===== src/rtl/if_fetch_unit_pkg.sv =====
// Shared definitions for the instruction-fetch stage: reset PC default,
// instruction size, fetch FSM state encodings and the fetch-entry record
// carried from IF into the IF/OF pipeline register.
package if_fetch_unit_pkg;

  localparam logic [31:0] RESET_PC_DEFAULT = 32'h0000_0000;
  localparam logic [31:0] INSN_BYTES       = 32'd4;

  typedef enum logic [0:0] {
    S_BOOT = 1'b0,
    S_RUN  = 1'b1
  } fetch_state_e;

  typedef struct packed {
    logic [31:0] pc;
    logic [31:0] insn;
  } fetch_entry_t;

  // Force a byte address onto a word boundary.
  function automatic logic [31:0] word_align(input logic [31:0] addr);
    return {addr[31:2], 2'b00};
  endfunction

endpackage


===== src/rtl/if_fetch_unit_fetch_fifo.sv =====
// Small synchronous fetch buffer with push/pop/flush, an occupancy count and
// a head that is read straight from the storage flops (no bypass: a push into
// an empty buffer becomes visible on the following cycle).
module fetch_fifo
  import if_fetch_unit_pkg::*;
#(
  parameter int DEPTH = 2,
  parameter int CW    = $clog2(DEPTH) + 1
) (
  input  logic          clk,
  input  logic          reset,
  input  logic          flush,
  input  logic          push,
  input  fetch_entry_t  push_data,
  input  logic          pop,
  output logic [CW-1:0] count,
  output logic          head_valid,
  output fetch_entry_t  head_data
);

  localparam int AW = $clog2(DEPTH);

  fetch_entry_t    mem [DEPTH];
  logic [AW-1:0]   wr_ptr;
  logic [AW-1:0]   rd_ptr;
  logic            do_pop;
  logic            do_push;

  // Pops only ever remove real entries; a push at full is legal only alongside a pop.
  assign do_pop  = pop & (count != '0);
  assign do_push = push & ((count < CW'(DEPTH)) | do_pop);

  // Storage, pointers and count; flush empties the buffer and wins over push/pop.
  always_ff @(posedge clk or posedge reset) begin
    if (reset) begin
      for (int i = 0; i < DEPTH; i++) begin
        mem[i] <= '0;
      end
      wr_ptr <= '0;
      rd_ptr <= '0;
      count  <= '0;
    end else if (flush) begin
      wr_ptr <= '0;
      rd_ptr <= '0;
      count  <= '0;
    end else begin
      if (do_push) begin
        mem[wr_ptr] <= push_data;
        wr_ptr      <= wr_ptr + AW'(1);
      end
      if (do_pop) begin
        rd_ptr <= rd_ptr + AW'(1);
      end
      count <= count + CW'(do_push) - CW'(do_pop);
    end
  end

  assign head_valid = (count != '0);
  assign head_data  = mem[rd_ptr];

endmodule


===== src/rtl/if_fetch_unit.sv =====
// Instruction-fetch stage: owns the architectural PC, issues word requests to
// instruction memory under a credit scheme that reserves a buffer slot for
// every kept response, discards in-flight responses after a redirect and
// presents {Instruction, PC_Current} to operand fetch over valid/ready.
module if_fetch_unit
  import if_fetch_unit_pkg::*;
#(
  parameter logic [31:0] RESET_PC        = RESET_PC_DEFAULT,
  parameter int          FIFO_DEPTH      = 2,
  parameter int          MAX_OUTSTANDING = 2
) (
  input  logic        clk,
  input  logic        reset,
  output logic        imem_req,
  output logic [31:0] imem_addr,
  input  logic        imem_gnt,
  input  logic        imem_rvalid,
  input  logic [31:0] imem_rdata,
  input  logic        IsBranchTaken,
  input  logic [31:0] BranchPC,
  output logic        inst_valid,
  input  logic        inst_ready,
  output logic [31:0] Instruction,
  output logic [31:0] PC_Current
);

  localparam int FCW = $clog2(FIFO_DEPTH) + 1;
  localparam int OCW = $clog2(MAX_OUTSTANDING + 1);

  fetch_state_e   state;
  fetch_state_e   state_next;
  logic [31:0]    fetch_pc;
  logic [31:0]    resp_pc;
  logic [OCW-1:0] outstanding;
  logic [OCW-1:0] drop_cnt;
  logic [FCW-1:0] fifo_count;
  logic           fifo_head_valid;
  fetch_entry_t   fifo_head;
  fetch_entry_t   fifo_push_data;
  logic           grant;
  logic           keep;
  logic           pop;
  logic [31:0]    occupancy;
  logic [31:0]    target;

  assign target = word_align(BranchPC);
  assign grant  = imem_req & imem_gnt;
  // A response is kept only when no stale words remain and no redirect is flushing.
  assign keep   = imem_rvalid & (drop_cnt == '0) & ~IsBranchTaken;
  // A pop coinciding with a redirect is ignored (the buffer is flushed anyway).
  assign pop    = inst_valid & inst_ready & ~IsBranchTaken;

  // Slots already spoken for: buffered words plus kept responses still in flight.
  // The slot freed by a pop this cycle is re-usable immediately, which is what
  // allows one instruction per cycle with a two-entry buffer.
  assign occupancy = 32'(fifo_count) - 32'(pop) + 32'(outstanding) - 32'(drop_cnt);

  // State register: one idle boot cycle after reset, then run forever.
  always_ff @(posedge clk or posedge reset) begin
    if (reset) begin
      state <= S_BOOT;
    end else begin
      state <= state_next;
    end
  end

  // Next-state logic.
  always_comb begin
    state_next = S_BOOT;
    case (state)
      S_BOOT:  state_next = S_RUN;
      S_RUN:   state_next = S_RUN;
      default: state_next = S_BOOT;
    endcase
  end

  // Request output: only in run state, never in a redirect cycle, and only with credit.
  always_comb begin
    imem_req = 1'b0;
    if ((state == S_RUN) && !IsBranchTaken &&
        (outstanding < OCW'(MAX_OUTSTANDING)) &&
        (occupancy < 32'(FIFO_DEPTH))) begin
      imem_req = 1'b1;
    end else begin
      imem_req = 1'b0;
    end
  end

  // PC tracking, outstanding-request count and stale-response drop count.
  always_ff @(posedge clk or posedge reset) begin
    if (reset) begin
      fetch_pc    <= RESET_PC;
      resp_pc     <= RESET_PC;
      outstanding <= '0;
      drop_cnt    <= '0;
    end else begin
      // Responses still retire even in a redirect cycle; grants cannot occur then.
      case ({grant, imem_rvalid})
        2'b10:   outstanding <= outstanding + OCW'(1);
        2'b01:   outstanding <= outstanding - OCW'(1);
        default: outstanding <= outstanding;
      endcase
      if (IsBranchTaken) begin
        fetch_pc <= target;
        resp_pc  <= target;
        drop_cnt <= outstanding - OCW'(imem_rvalid);
      end else begin
        if (grant) begin
          fetch_pc <= fetch_pc + INSN_BYTES;
        end
        if (keep) begin
          resp_pc <= resp_pc + INSN_BYTES;
        end
        if (imem_rvalid && (drop_cnt != '0)) begin
          drop_cnt <= drop_cnt - OCW'(1);
        end
      end
    end
  end

  assign fifo_push_data.pc   = resp_pc;
  assign fifo_push_data.insn = imem_rdata;

  fetch_fifo #(
    .DEPTH (FIFO_DEPTH),
    .CW    (FCW)
  ) u_fifo (
    .clk        (clk),
    .reset      (reset),
    .flush      (IsBranchTaken),
    .push       (keep),
    .push_data  (fifo_push_data),
    .pop        (pop),
    .count      (fifo_count),
    .head_valid (fifo_head_valid),
    .head_data  (fifo_head)
  );

  assign imem_addr   = fetch_pc;
  assign inst_valid  = fifo_head_valid;
  assign Instruction = fifo_head.insn;
  assign PC_Current  = fifo_head.pc;

endmodule


===== config.mk =====
export PLATFORM = ihp-sg13g2
export DESIGN_NAME = if_fetch_unit
export DESIGN_NICKNAME = d
export VERILOG_FILES = /design/src/rtl/if_fetch_unit_pkg.sv /design/src/rtl/if_fetch_unit_fetch_fifo.sv /design/src/rtl/if_fetch_unit.sv
export SDC_FILE = /design/constraint.sdc
export NUM_CORES = 1
export LEC_CHECK = 0
export BUFFER_PORTS_ARGS = -buffer_cell sg13g2_buf_1
export CAP_MARGIN = 25
export CORE_AREA = 35 35 162 290
export CTS_BUF_LIST = sg13g2_buf_2 sg13g2_buf_4 sg13g2_buf_8
export DETAILED_ROUTE_END_ITERATION = 8
export DIE_AREA = 0 0 197 325
export HOLD_SLACK_MARGIN = 0.15
export PLACE_DENSITY = 0.83
export SLEW_MARGIN = 10
export SYNTH_ARGS = -nofsm -noshare
export SYNTH_HDL_FRONTEND = slang
export SYNTH_SLANG_ARGS = --single-unit

===== constraint.sdc =====
create_clock -name clk -period 6.3 [get_ports clk]
set_input_delay 1.26 -clock clk [delete_from_list [all_inputs] [get_ports clk]]
set_output_delay 1.26 -clock clk [all_outputs]
set_load 0.03 [all_outputs]

; ---- Word-level counts from Yosys, hierarchy flattened
; Index checks and enable logic that the tools add are counted.
[op_classes]
n_addsub = 13
mul = 0
div_mod_pow = 0
order_cmp = 6
n_eq_ne = 2
shifts = 0
muxes = 19
bitwise = 11
n_reduce_logical = 16
[op_table]
columns = operator, count
row1 = $mux W64, 4
row2 = $bwmux W128, 1
row3 = $mux W32, 4
row4 = $add A32 B3 Y32 const B, 2
row5 = $demux W64 S1, 1
row6 = $lt A32 B2 Y1 const B, 1
row7 = $reduce_bool A2 Y1, 8
row8 = $and A1 B1 Y1, 7
row9 = $mux W2, 3
row10 = $logic_and A1 B1 Y1, 5
row11 = $mux W1, 5
row12 = $sub A4 B3 Y5, 1
row13 = $add A3 B3 Y4, 1
row14 = $ge A2 B2 Y1 const B, 2
row15 = $lt A2 B2 Y1 const B, 2
row16 = $not A1 Y2, 2
row17 = $pmux W2 S2, 1
row18 = $sub A2 B1 Y2, 2
row19 = $sub A2 B1 Y2 const B, 2
row20 = $sub A2 B1 Y3, 1
row21 = $add A1 B1 Y1 const B, 2
row22 = $add A2 B1 Y2, 1
row23 = $add A2 B1 Y2 const B, 1
row24 = $eq A2 B1 Y1 const B, 1
row25 = other kinds (7), 7
[word_totals]
reg_bits = 201
latchBits = 0
ramBits = 0
mem_bits_ro = 0
inputBits = 70
out_inout_bits = 98
elab_cells = 79
n_memories = 0

; ---- Logic depth before layout (Yosys ltp)
; Gate-level depths: netlist of run 1.
[logic_depth]
word_depth = 12
depth_mapped = 10
mapped_depth_nobuf = 7

; ---- By module
; Synthesis of run 1 repeated with hierarchy kept, for this count alone.
[unflattened]
cells_unflattened = 824
area_unflattened_um2 = 18202.0
[modules_own_cells]
columns = module, n_inst, cells_per_inst, area_each_um2, seq_area_each_um2
row1 = fetch_fifo, 1, 373, 10971.6, 6466.5
row2 = if_fetch_unit, 1, 451, 7230.4, 3184.3

; ---- Least setup slack after synthesis of run 1
; Ideal clock, no wire load.
[synth_timing]
path_kind = in2out
startpoint = input port inst_ready
endpoint = output port imem_req
arrival_time_ns = 2.136
t_required_ns = 5.040
path_slack_ns = 2.904
cell_stages = 6
path_buffers = 1
path_cell_list = nor2b_1 -> mux2_1 -> nor4_1 -> o21ai_1 -> buf_2 -> a21oi_1
[synth_via]
elab_chain_cells = 8
[synth_rtl]
columns = element, line_no
row1 = start: declaration, if_fetch_unit.sv:22  ; input logic inst_ready,
row2 = $and A1 B1 Y1 (2 in series), if_fetch_unit.sv:51  ; assign pop = inst_valid & inst_ready & ~IsBranchTaken;
row3 = $sub A2 B1 Y3, if_fetch_unit.sv:56  ; assign occupancy = 32'(fifo_count) - 32'(pop) + 32'(outstanding) - 32'(drop_cnt);
row4 = $add A3 B3 Y4, if_fetch_unit.sv:56
row5 = $sub A4 B3 Y5, if_fetch_unit.sv:56
row6 = $lt A32 B2 Y1, if_fetch_unit.sv:82  ; (occupancy < 32'(FIFO_DEPTH))) begin
row7 = $logic_and A1 B1 Y1, if_fetch_unit.sv:81  ; (outstanding < OCW'(MAX_OUTSTANDING)) &&
row8 = $mux W1, if_fetch_unit.sv:80  ; if ((state == S_RUN) && !IsBranchTaken &&
row9 = end: declaration, if_fetch_unit.sv:14  ; output logic imem_req,
; Every way passes these cells.

; ---- Final worst setup path of run 1
[layout_timing]
startpoint = input port IsBranchTaken
endpoint = output port imem_req
[layout_via]
elab_chain_cells = 8
word_cells_on_any_way = 11
cone_classes = add/sub: 3 / order compare: 1 / mux: 1 / bitwise: 2 / reduce/logical: 4
[layout_rtl]
columns = element, line_no
row1 = start: declaration, if_fetch_unit.sv:19  ; input logic IsBranchTaken,
row2 = $not A1 Y1 (no source line), n/a
row3 = $and A1 B1 Y1, if_fetch_unit.sv:51
row4 = $sub A2 B1 Y3, if_fetch_unit.sv:56
row5 = $add A3 B3 Y4, if_fetch_unit.sv:56
row6 = $sub A4 B3 Y5, if_fetch_unit.sv:56
row7 = $lt A32 B2 Y1, if_fetch_unit.sv:82
row8 = $logic_and A1 B1 Y1 (*), if_fetch_unit.sv:81
row9 = $mux W1 (*), if_fetch_unit.sv:80
; Mark *: on every way between the ends. The rest lies on a longest branch, timed or not.

==> qor.csv, run 1 <==
stage,metric,value,unit
cells_and_area,register area,9450,µm²
cells_and_area,# diodes,0,
synth,count of cell types in the netlist,37,
floorplan,# rows,66,
synth,synth warn,1,
synth,#FFs+latches synth,193,
clock_tree,CTS tree,done,
cells_and_area,most frequent cells in the layout,"buf_1, dfrbpq_1, mux2_1, nand2_1, buf_8",
synth,Syn Area/Cell,20.5,µm²
sta,min Tclk post-route,4.03,ns
floorplan,IO Pins,168,
run,max cap viols,0,
worst_setup_path,Crit. End Element,primary output,
sta,Worst Tran Pin Value,0.458,ns
sta,Setup-failing EPs final,0,
floorplan,Die W,197,µm
clock_tree,# hold bufs at CTS,0,
routing,total number of vias,6899,
synth,post-synth top area share,0.546,
placement,HPWL reported at the end of detailed placement,27.8,mm
run_status,status,finished with violations,
clock_tree,CTS resizes,0,
routing,Iter 0 DRT Violations,362,
synth,cell taking the most area after synthesis,dfrbpq_1,
power_and_ir_drop,PwrDens,210,nW/µm²
synth,Synth Instances,846,
sta,final setup TNS,0,ns
sta,"Slew Viols, Final",0,
power_and_ir_drop,worst vdd ir,5.28,mV
global_routing,total congestion overflow,0,
synth,Mapped Area,17300,µm²
routing,Post-DRT Antenna Nets,0,
global_routing,first-pass GRT wire length,53.7,mm
floorplan,Starting Density,0.547,
placement,pre-CTS setup slack,2.26,ns
synth,sequential element share of the synthesized area,0.546,
cells_and_area,area delta synth->final,13.8,%
global_routing,Tot GR Track Use,0.0724,
clock_tree,CTS Sinks,193,
routing,drt pass-1 iters,5,
sta,relative slew slack,0.817,
cells_and_area,share of cells above drive strength 1,0.0539,
global_routing,largest net degree at the start of global routing,17,
sta,Fin. Hold Viols,0,
worst_setup_path,Worst Path Max Fanout,8,
floorplan,CORE AREA,31600,µm²
cells_and_area,Fill cells,1562,
routing,Post-Route WL,35.0,mm
placement,PortBufs,161,
cells_and_area,area occupied by multi-input gates,7160,µm²
global_routing,vias in the first global route,7288,
sta,Final Cycle Share,0.640,
routing,DRC errors left,0,
sta,RSZ-0062 raised after global routing,false,
sta,setup ws final,2.27,ns
power_and_ir_drop,"Power, Total",4.13,mW
synth,cells taking the most area after synthesis,"dfrbpq_1, mux2_1, nand2_1",
placement,placed cells,1027,
clock_tree,postcts setup bufs,0,
routing,drt wl/cell,32.5,µm
sta,FMAX,0.248,GHz
floorplan,die height,325,µm
cells_and_area,Nets,1148,
clock_tree,"CTS clk-pin slew, worst paths",0.03,ns
cells_and_area,Post-Layout Cell Count,1077,
clock_tree,CTS buffer count,49,
floorplan,Well Taps,0,
sta,max-fanout violation count,1,
worst_hold_path,class of the worst hold path,reg -> reg,
worst_setup_path,critical path type,in -> out,
cells_and_area,"commonest non-fill, non-tap cell in the layout",buf_1,
sta,Final Skew,0.00657,ns
power_and_ir_drop,static leakage,867,nW
global_routing,initial antenna violation count,0,
placement,GPL Wtd Cong,0.529,
clock_tree,Skew-Pair Late Insertion Delay,0.31,ns
clock_tree,# H-tree levels,5,
worst_setup_path,CP Launch Type,input port,
worst_setup_path,Worst Path Required,5.04,ns
run_status,violated checks,max-fanout violations,
floorplan,die area,64000,µm²
routing,Via density,6.41,
worst_setup_path,CP arrival,2.77,ns
clock_tree,clock root cell,buf_8,
clock_tree,maximum clock insertion buffer count,3,
sta,hold_ws,0.285,ns
## critical path: stages
cell      delay (ns)
buf_1           0.16
buf_1           0.19
nor2b_1         0.15
mux2_1          0.22
mux2_1          0.15
nand3b_1        0.32
a21oi_1         0.15
buf_1           0.18
## synthesized netlist by cell type
| library cell | n |
|---|---|
| dfrbpq_1 | 193 |
| mux2_1 | 191 |
| nand2_1 | 65 |
| buf_1 | 40 |
| nor2_1 | 34 |
| o21ai_1 | 34 |
| nand3_1 | 31 |
| a21oi_1 | 30 |
| buf_2 | 23 |
| nor3_1 | 21 |
| inv_1 | 20 |
| xor2_1 | 20 |
| xnor2_1 | 19 |
| nand2b_1 | 16 |
| and2_1 | 14 |
| nor2b_1 | 12 |
| a21o_1 | 11 |
| nand4_1 | 11 |
| and4_1 | 10 |
| nor4_1 | 10 |
| a22oi_1 | 8 |
| nand3b_1 | 8 |
| a221oi_1 | 3 |
| and3_1 | 3 |
| buf_8 | 3 |
| and3_2 | 2 |
| nor4_2 | 2 |
| or2_1 | 2 |
| or4_1 | 2 |
| a21o_2 | 1 |
| a21oi_2 | 1 |
| and2_2 | 1 |
| nor2_2 | 1 |
| nor2b_2 | 1 |
| or3_1 | 1 |
| tiehi | 1 |
| tielo | 1 |
## per-layer routing
metal   global-route usage  vias up  wire length [µm]
Metal1                   -     3571                 -
Metal2               0.181     3171             18000
Metal3               0.113      157             15900
Metal4             0.00233        0              1090
Metal5                   0        -                 0
## power breakdown
group          switching, mW  internal [mW]
combinational          0.503          0.408
clock                  0.340          0.570
sequential             0.153           2.16
total                  0.996           3.14
## state kept, by name (all words and copies together), names as in the netlist
| register | flops |
|---|---|
| drop_cnt | 2 |
| imem_addr | 30 |
| outstanding | 2 |
| resp_pc | 30 |
| state | 1 |
| u_fifo.count | 2 |
| u_fifo.mem | 124 |
| u_fifo.rd_ptr | 1 |
| u_fifo.wr_ptr | 1 |
## final timing paths
| kind | endpoint | depth (start not counted) | start | slack, ns |
|---|---|---|---|---|
| max reg2reg | imem_addr[14] | 10 | u_fifo.count[1] | 3.87 |
| max | imem_req | 8 | IsBranchTaken | 2.27 |
| min | u_fifo.mem[105] | 2 | u_fifo.mem[105] | 0.28 |
| max in group asynchronous | imem_addr[25] | 7 | reset | 3.79 |
| min in group asynchronous | u_fifo.mem[108] | 2 | reset | 1.31 |
| min reg2reg | u_fifo.mem[105] | 2 | u_fifo.mem[105] | 0.28 |
## metrics by stage
| stage | area (µm²) | util |
|---|---|---|
| final | 19700 | 0.623 |
| after global routing | 19700 | 0.623 |
| after CTS | 19700 | 0.623 |
| after detailed placement | 18500 | 0.586 |
| after global placement | 18500 | 0.586 |
| after floorplan | 17300 | - |
## area by class of cell
| class | count | area share |
|---|---|---|
| repair buffers | 244 | 0.0899 |
| multi-input cells | 565 | 0.364 |
| clock buffers | 49 | 0.0587 |
| flip-flops and latches | 193 | 0.480 |
| tie cells | 5 | 0.00184 |
| inverters | 20 | 0.00553 |
| clock inverters | 1 | 0.000276 |
## logic make-up (layout without fill, tap and decap cells)
family	count (synthesis)	after routing	share of synthesized area
AO/OA/AOI/OAI	88	88	0.0508
XOR/XNOR	39	39	0.0327
other	2	5	0.000839
AND/OR/NAND/NOR	247	247	0.130
buffers and inverters	86	314	0.0392
flip-flops	193	193	0.546
multiplexers	191	191	0.200
(Power assumes the default switching activity.)
==> inputs of run 2 (changes only) <==
Clock period 6.3 ns to 3.83 ns, I/O delays scaled along.
==> qor.csv, run 2 (synthesized netlist as in run 1, its figures left out) <==
stage,metric,value,unit
clock_tree,Skew-Pair Late Insertion Delay,0.31,ns
global_routing,Tot GR Track Use,0.0716,
worst_hold_path,class of the worst hold path,reg -> reg,
floorplan,CORE AREA,31600,µm²
global_routing,initial antenna violation count,0,
routing,total number of vias,6945,
floorplan,Starting Density,0.547,
sta,relative slew slack,0.815,
routing,Post-Route WL,34.9,mm
worst_setup_path,Max stage delay on crit path,0.38,ns
clock_tree,clock root cell,buf_8,
worst_setup_path,Worst Path Required,3.06,ns
run_status,status,finished with violations,
sta,hold_ws,0.284,ns
cells_and_area,area delta synth->final,13.8,%
global_routing,Metal3 Use GR,0.112,
worst_setup_path,Crit-path slowest cell,o21ai_1,
sta,min Tclk post-route,2.90,ns
worst_setup_path,CP Launch Type,input port,
placement,HPWL reported at the end of detailed placement,28.1,mm
worst_setup_path,CP arrival,2.14,ns
sta,Worst Tran Pin Value,0.464,ns
placement,area of placed instances,18500,µm²
sta,max-fanout violation count,1,
cells_and_area,"commonest non-fill, non-tap cell in the layout",buf_1,
clock_tree,CTS tree,done,
worst_setup_path,WP buf/inv,3,
cells_and_area,most frequent cells in the layout,"buf_1, dfrbpq_1, mux2_1, nand2_1, buf_8",
sta,Final Cycle Share,0.758,
worst_setup_path,Crit. End Element,primary output,
cells_and_area,Fill cells,1523,
cells_and_area,register with the most flip-flops,u_fifo.mem,
routing,Via density,6.44,
clock_tree,CTS resizes,0,
floorplan,IO Pins,168,
global_routing,total congestion overflow,0,
floorplan,# rows,66,
clock_tree,postcts setup bufs,0,
clock_tree,maximum clock insertion buffer count,3,
clock_tree,# hold bufs at CTS,0,
sta,RSZ-0062 raised after global routing,false,
power_and_ir_drop,PwrDens,345,nW/µm²
placement,GPL Wtd Cong,0.532,
power_and_ir_drop,worst vdd ir,5.44,mV
run,max cap viols,0,
global_routing,Most Crowded Layer GR,Metal2,
global_routing,Metal4 usage,0.00160,
cells_and_area,register area,9450,µm²
clock_tree,"CTS clk-pin slew, worst paths",0.03,ns
worst_setup_path,critical path type,in -> out,
routing,Post-DRT Antenna Nets,0,
cells_and_area,max reg flops,124,
sta,Final Skew,0.00956,ns
clock_tree,CTS Sinks,193,
routing,Iter 0 DRT Violations,379,
worst_setup_path,"CP delay by family, top",compound AO/OA/AOI/OAI gates,
clock_tree,CTS buffer count,49,
worst_setup_path,worst-path cell chain,buf_1 > inv_1 > a221oi_1 > nor4_1 > o21ai_1 > a21oi_1 > buf_1,
sta,final setup TNS,0,ns
power_and_ir_drop,static leakage,873,nW
global_routing,largest net degree at the start of global routing,17,
cells_and_area,Finished Cell Area,19700,µm²
global_routing,Metal2 Track Usage GR,0.179,
cells_and_area,area occupied by multi-input gates,7160,µm²
clock_tree,# H-tree levels,5,
global_routing,first-pass GRT wire length,52.8,mm
sta,Setup-failing EPs final,0,
cells_and_area,share of cells above drive strength 1,0.0566,
sta,Fin. Hold Viols,0,
routing,drt wl/cell,32.4,µm
sta,FMAX,0.345,GHz
sta,"Slew Viols, Final",0,
floorplan,Die W,197,µm
cells_and_area,Nets,1149,
global_routing,vias in the first global route,7287,
floorplan,Well Taps,0,
worst_setup_path,"most used cell, CP",buf_1,
floorplan,die height,325,µm
run_status,violated checks,max-fanout violations,
cells_and_area,# diodes,0,
worst_setup_path,Worst Path Max Fanout,8,
routing,drt pass-1 iters,4,
placement,PortBufs,161,
floorplan,die area,64000,µm²
routing,DRC errors left,0,
run 2: cell count changes in the layout (fill, tap and decap cells not counted), sizes merged:
cell	change
buf	+1
run 2: worst paths after layout:
check                                  to  slack (ns)  cells past startpoint            start
max                              imem_req        0.93                      7    IsBranchTaken
min                        u_fifo.mem[41]        0.28                      2   u_fifo.mem[41]
max reg2reg                  imem_addr[3]        1.63                     10  u_fifo.count[1]
min reg2reg                u_fifo.mem[41]        0.28                      2   u_fifo.mem[41]
max in group asynchronous     resp_pc[27]        2.05                      6            reset
min in group asynchronous  u_fifo.mem[98]        0.71                      2            reset
run 2: per-layer routing:
| metal | up-vias | routed length, µm |
|---|---|---|
| Metal1 | 3577 | - |
| Metal2 | 3203 | 18000 |
| Metal3 | 165 | 15700 |
| Metal4 | 0 | 1210 |
| Metal5 | - | 0 |
run 2: area by class of cell:
type,instances,share of cell area
multi-input combinational,565,0.363
clock buffer,49,0.0587
inverter,20,0.00562
sequential,193,0.480
clock inverter,1,0.000276
tie,5,0.00184
timing repair buffer,245,0.0904
run 2: through the flow:
| stage | util | setup WS [ns] | power (mW) | instances |
|---|---|---|---|---|
| CTS | 0.623 | 0.952 | 6.86 | 1078 |
| global placement | 0.587 | 0.965 | 5.31 | 1028 |
| floorplan | - | 1.19 | 4.90 | 849 |
| global route | 0.623 | 0.811 | 7.07 | 1078 |
| finish | 0.623 | 0.928 | 6.79 | 1078 |
| detailed placement | 0.587 | 0.942 | 5.36 | 1028 |
run 2: worst min-delay path, stage by stage, from the launching register on:
cell and delay, ns:
dfrbpq_1 0.18, nand2_1 0.04, o21ai_1 0.04
run 2: power by group:
group          switching [mW]  internal, mW
registers               0.247          3.55
clock network           0.548         0.937
logic                   0.834         0.672
==> inputs of run 3 (changes only) <==
Clock period 3.83 ns to 2.92 ns, I/O delays scaled along.
==> qor.csv, run 3 (synthesized netlist as in run 1, its figures left out) <==
stage,metric,value,unit
clock_tree,CTS resizes,0,
clock_tree,# H-tree levels,5,
clock_tree,clock root cell,buf_8,
sta,setup ws final,0.573,ns
global_routing,initial antenna violation count,0,
sta,Final Skew,0.00730,ns
floorplan,CORE AREA,31600,µm²
floorplan,Starting Density,0.547,
cells_and_area,most frequent cells in the layout,"buf_1, dfrbpq_1, mux2_1, nand2_1, buf_8",
cells_and_area,area delta synth->final,14.3,%
cells_and_area,post-layout util,0.626,
sta,Worst Tran Pin Value,0.442,ns
clock_tree,CTS Sinks,193,
run_status,status,finished with violations,
routing,drt wl/cell,31.9,µm
cells_and_area,Post-Layout Cell Count,1088,
worst_setup_path,critical path type,in -> out,
global_routing,largest net degree at the start of global routing,17,
floorplan,IO Pins,168,
cells_and_area,max reg flops,124,
global_routing,vias in the first global route,7186,
sta,final setup TNS,0,ns
worst_setup_path,Crit. End Element,primary output,
cells_and_area,Nets,1159,
worst_hold_path,class of the worst hold path,reg -> reg,
floorplan,# rows,66,
floorplan,die height,325,µm
floorplan,Well Taps,0,
cells_and_area,# diodes,0,
cells_and_area,Finished Cell Area,19800,µm²
run_status,violated checks,max-fanout violations,
sta,"Slew Viols, Final",0,
floorplan,Die W,197,µm
sta,Final Cycle Share,0.804,
routing,Iter 0 DRT Violations,432,
placement,GPL Wtd Cong,0.537,
sta,Setup-failing EPs final,0,
placement,area of placed instances,18600,µm²
placement,PortBufs,161,
sta,RSZ-0062 raised after global routing,false,
sta,max-fanout violation count,1,
cells_and_area,"commonest non-fill, non-tap cell in the layout",buf_1,
cells_and_area,Fill cells,1522,
routing,Post-DRT Antenna Nets,0,
clock_tree,CTS tree,done,
placement,placed cells,1038,
sta,FMAX,0.426,GHz
clock_tree,Skew-Pair Late Insertion Delay,0.31,ns
global_routing,first-pass GRT wire length,53.0,mm
clock_tree,postcts setup bufs,0,
routing,DRC errors left,0,
power_and_ir_drop,"Power, Total",8.91,mW
placement,HPWL reported at the end of detailed placement,28.1,mm
cells_and_area,register with the most flip-flops,u_fifo.mem,
power_and_ir_drop,worst vdd ir,7.66,mV
routing,total number of vias,6861,
worst_setup_path,CP Launch Type,input port,
sta,hold_ws,0.286,ns
routing,drt pass-1 iters,5,
floorplan,die area,64000,µm²
power_and_ir_drop,PwrDens,450,nW/µm²
routing,Post-Route WL,34.7,mm
clock_tree,maximum clock insertion buffer count,3,
run,max cap viols,0,
sta,relative slew slack,0.824,
power_and_ir_drop,static leakage,871,nW
routing,Via density,6.31,
cells_and_area,share of cells above drive strength 1,0.0588,
worst_setup_path,Worst Path Required,2.34,ns
sta,Fin. Hold Viols,0,
worst_setup_path,Worst Path Max Fanout,6,
global_routing,Tot GR Track Use,0.0718,
sta,min Tclk post-route,2.35,ns
clock_tree,CTS buffer count,49,
clock_tree,"CTS clk-pin slew, worst paths",0.03,ns
worst_setup_path,CP arrival,1.76,ns
global_routing,total congestion overflow,0,
placement,pre-CTS setup slack,0.457,ns
clock_tree,# hold bufs at CTS,0,
run 3: cell type report:
type | instances | area (µm²) | area share
inverters | 20 | 111 | 0.00559
multi-input cells | 565 | 7160 | 0.362
tie cells | 5 | 36.3 | 0.00183
clock buffers | 49 | 1160 | 0.0584
flip-flops and latches | 193 | 9450 | 0.478
repair buffers | 255 | 1860 | 0.0940
clock inverters | 1 | 5.44 | 0.000275
run 3: routing by layer:
layer   vias up  wire length [µm]  global-route usage
Metal1     3604                 -                   -
Metal2     3151             18200               0.180
Metal3      104             15700               0.113
Metal4        2               799            0.000800
Metal5        -                12                   0
run 3: power by group:
group | switching, mW | internal (mW)
combinational | 1.09 | 0.887
clock | 0.721 | 1.23
sequential | 0.323 | 4.66
total | 2.13 | 6.78
run 3: path summary, 6_finish.rpt:
path                       cells after the start  slack (ns)             from               to
max                                            7        0.57       inst_ready         imem_req
min                                            2        0.29  u_fifo.mem[103]  u_fifo.mem[103]
max reg2reg                                   11        0.93  u_fifo.count[1]    imem_addr[10]
min reg2reg                                    2        0.29  u_fifo.mem[103]  u_fifo.mem[103]
max in group asynchronous                      5        1.60            reset   u_fifo.mem[29]
min in group asynchronous                      3        0.71            reset   u_fifo.mem[37]
run 3: critical path: stages:
cell and delay [ns]:
buf_1 0.11, nor2b_1 0.18, mux2_1 0.21, mux2_1 0.14, nand3b_1 0.23, a21oi_1 0.13, buf_1 0.18
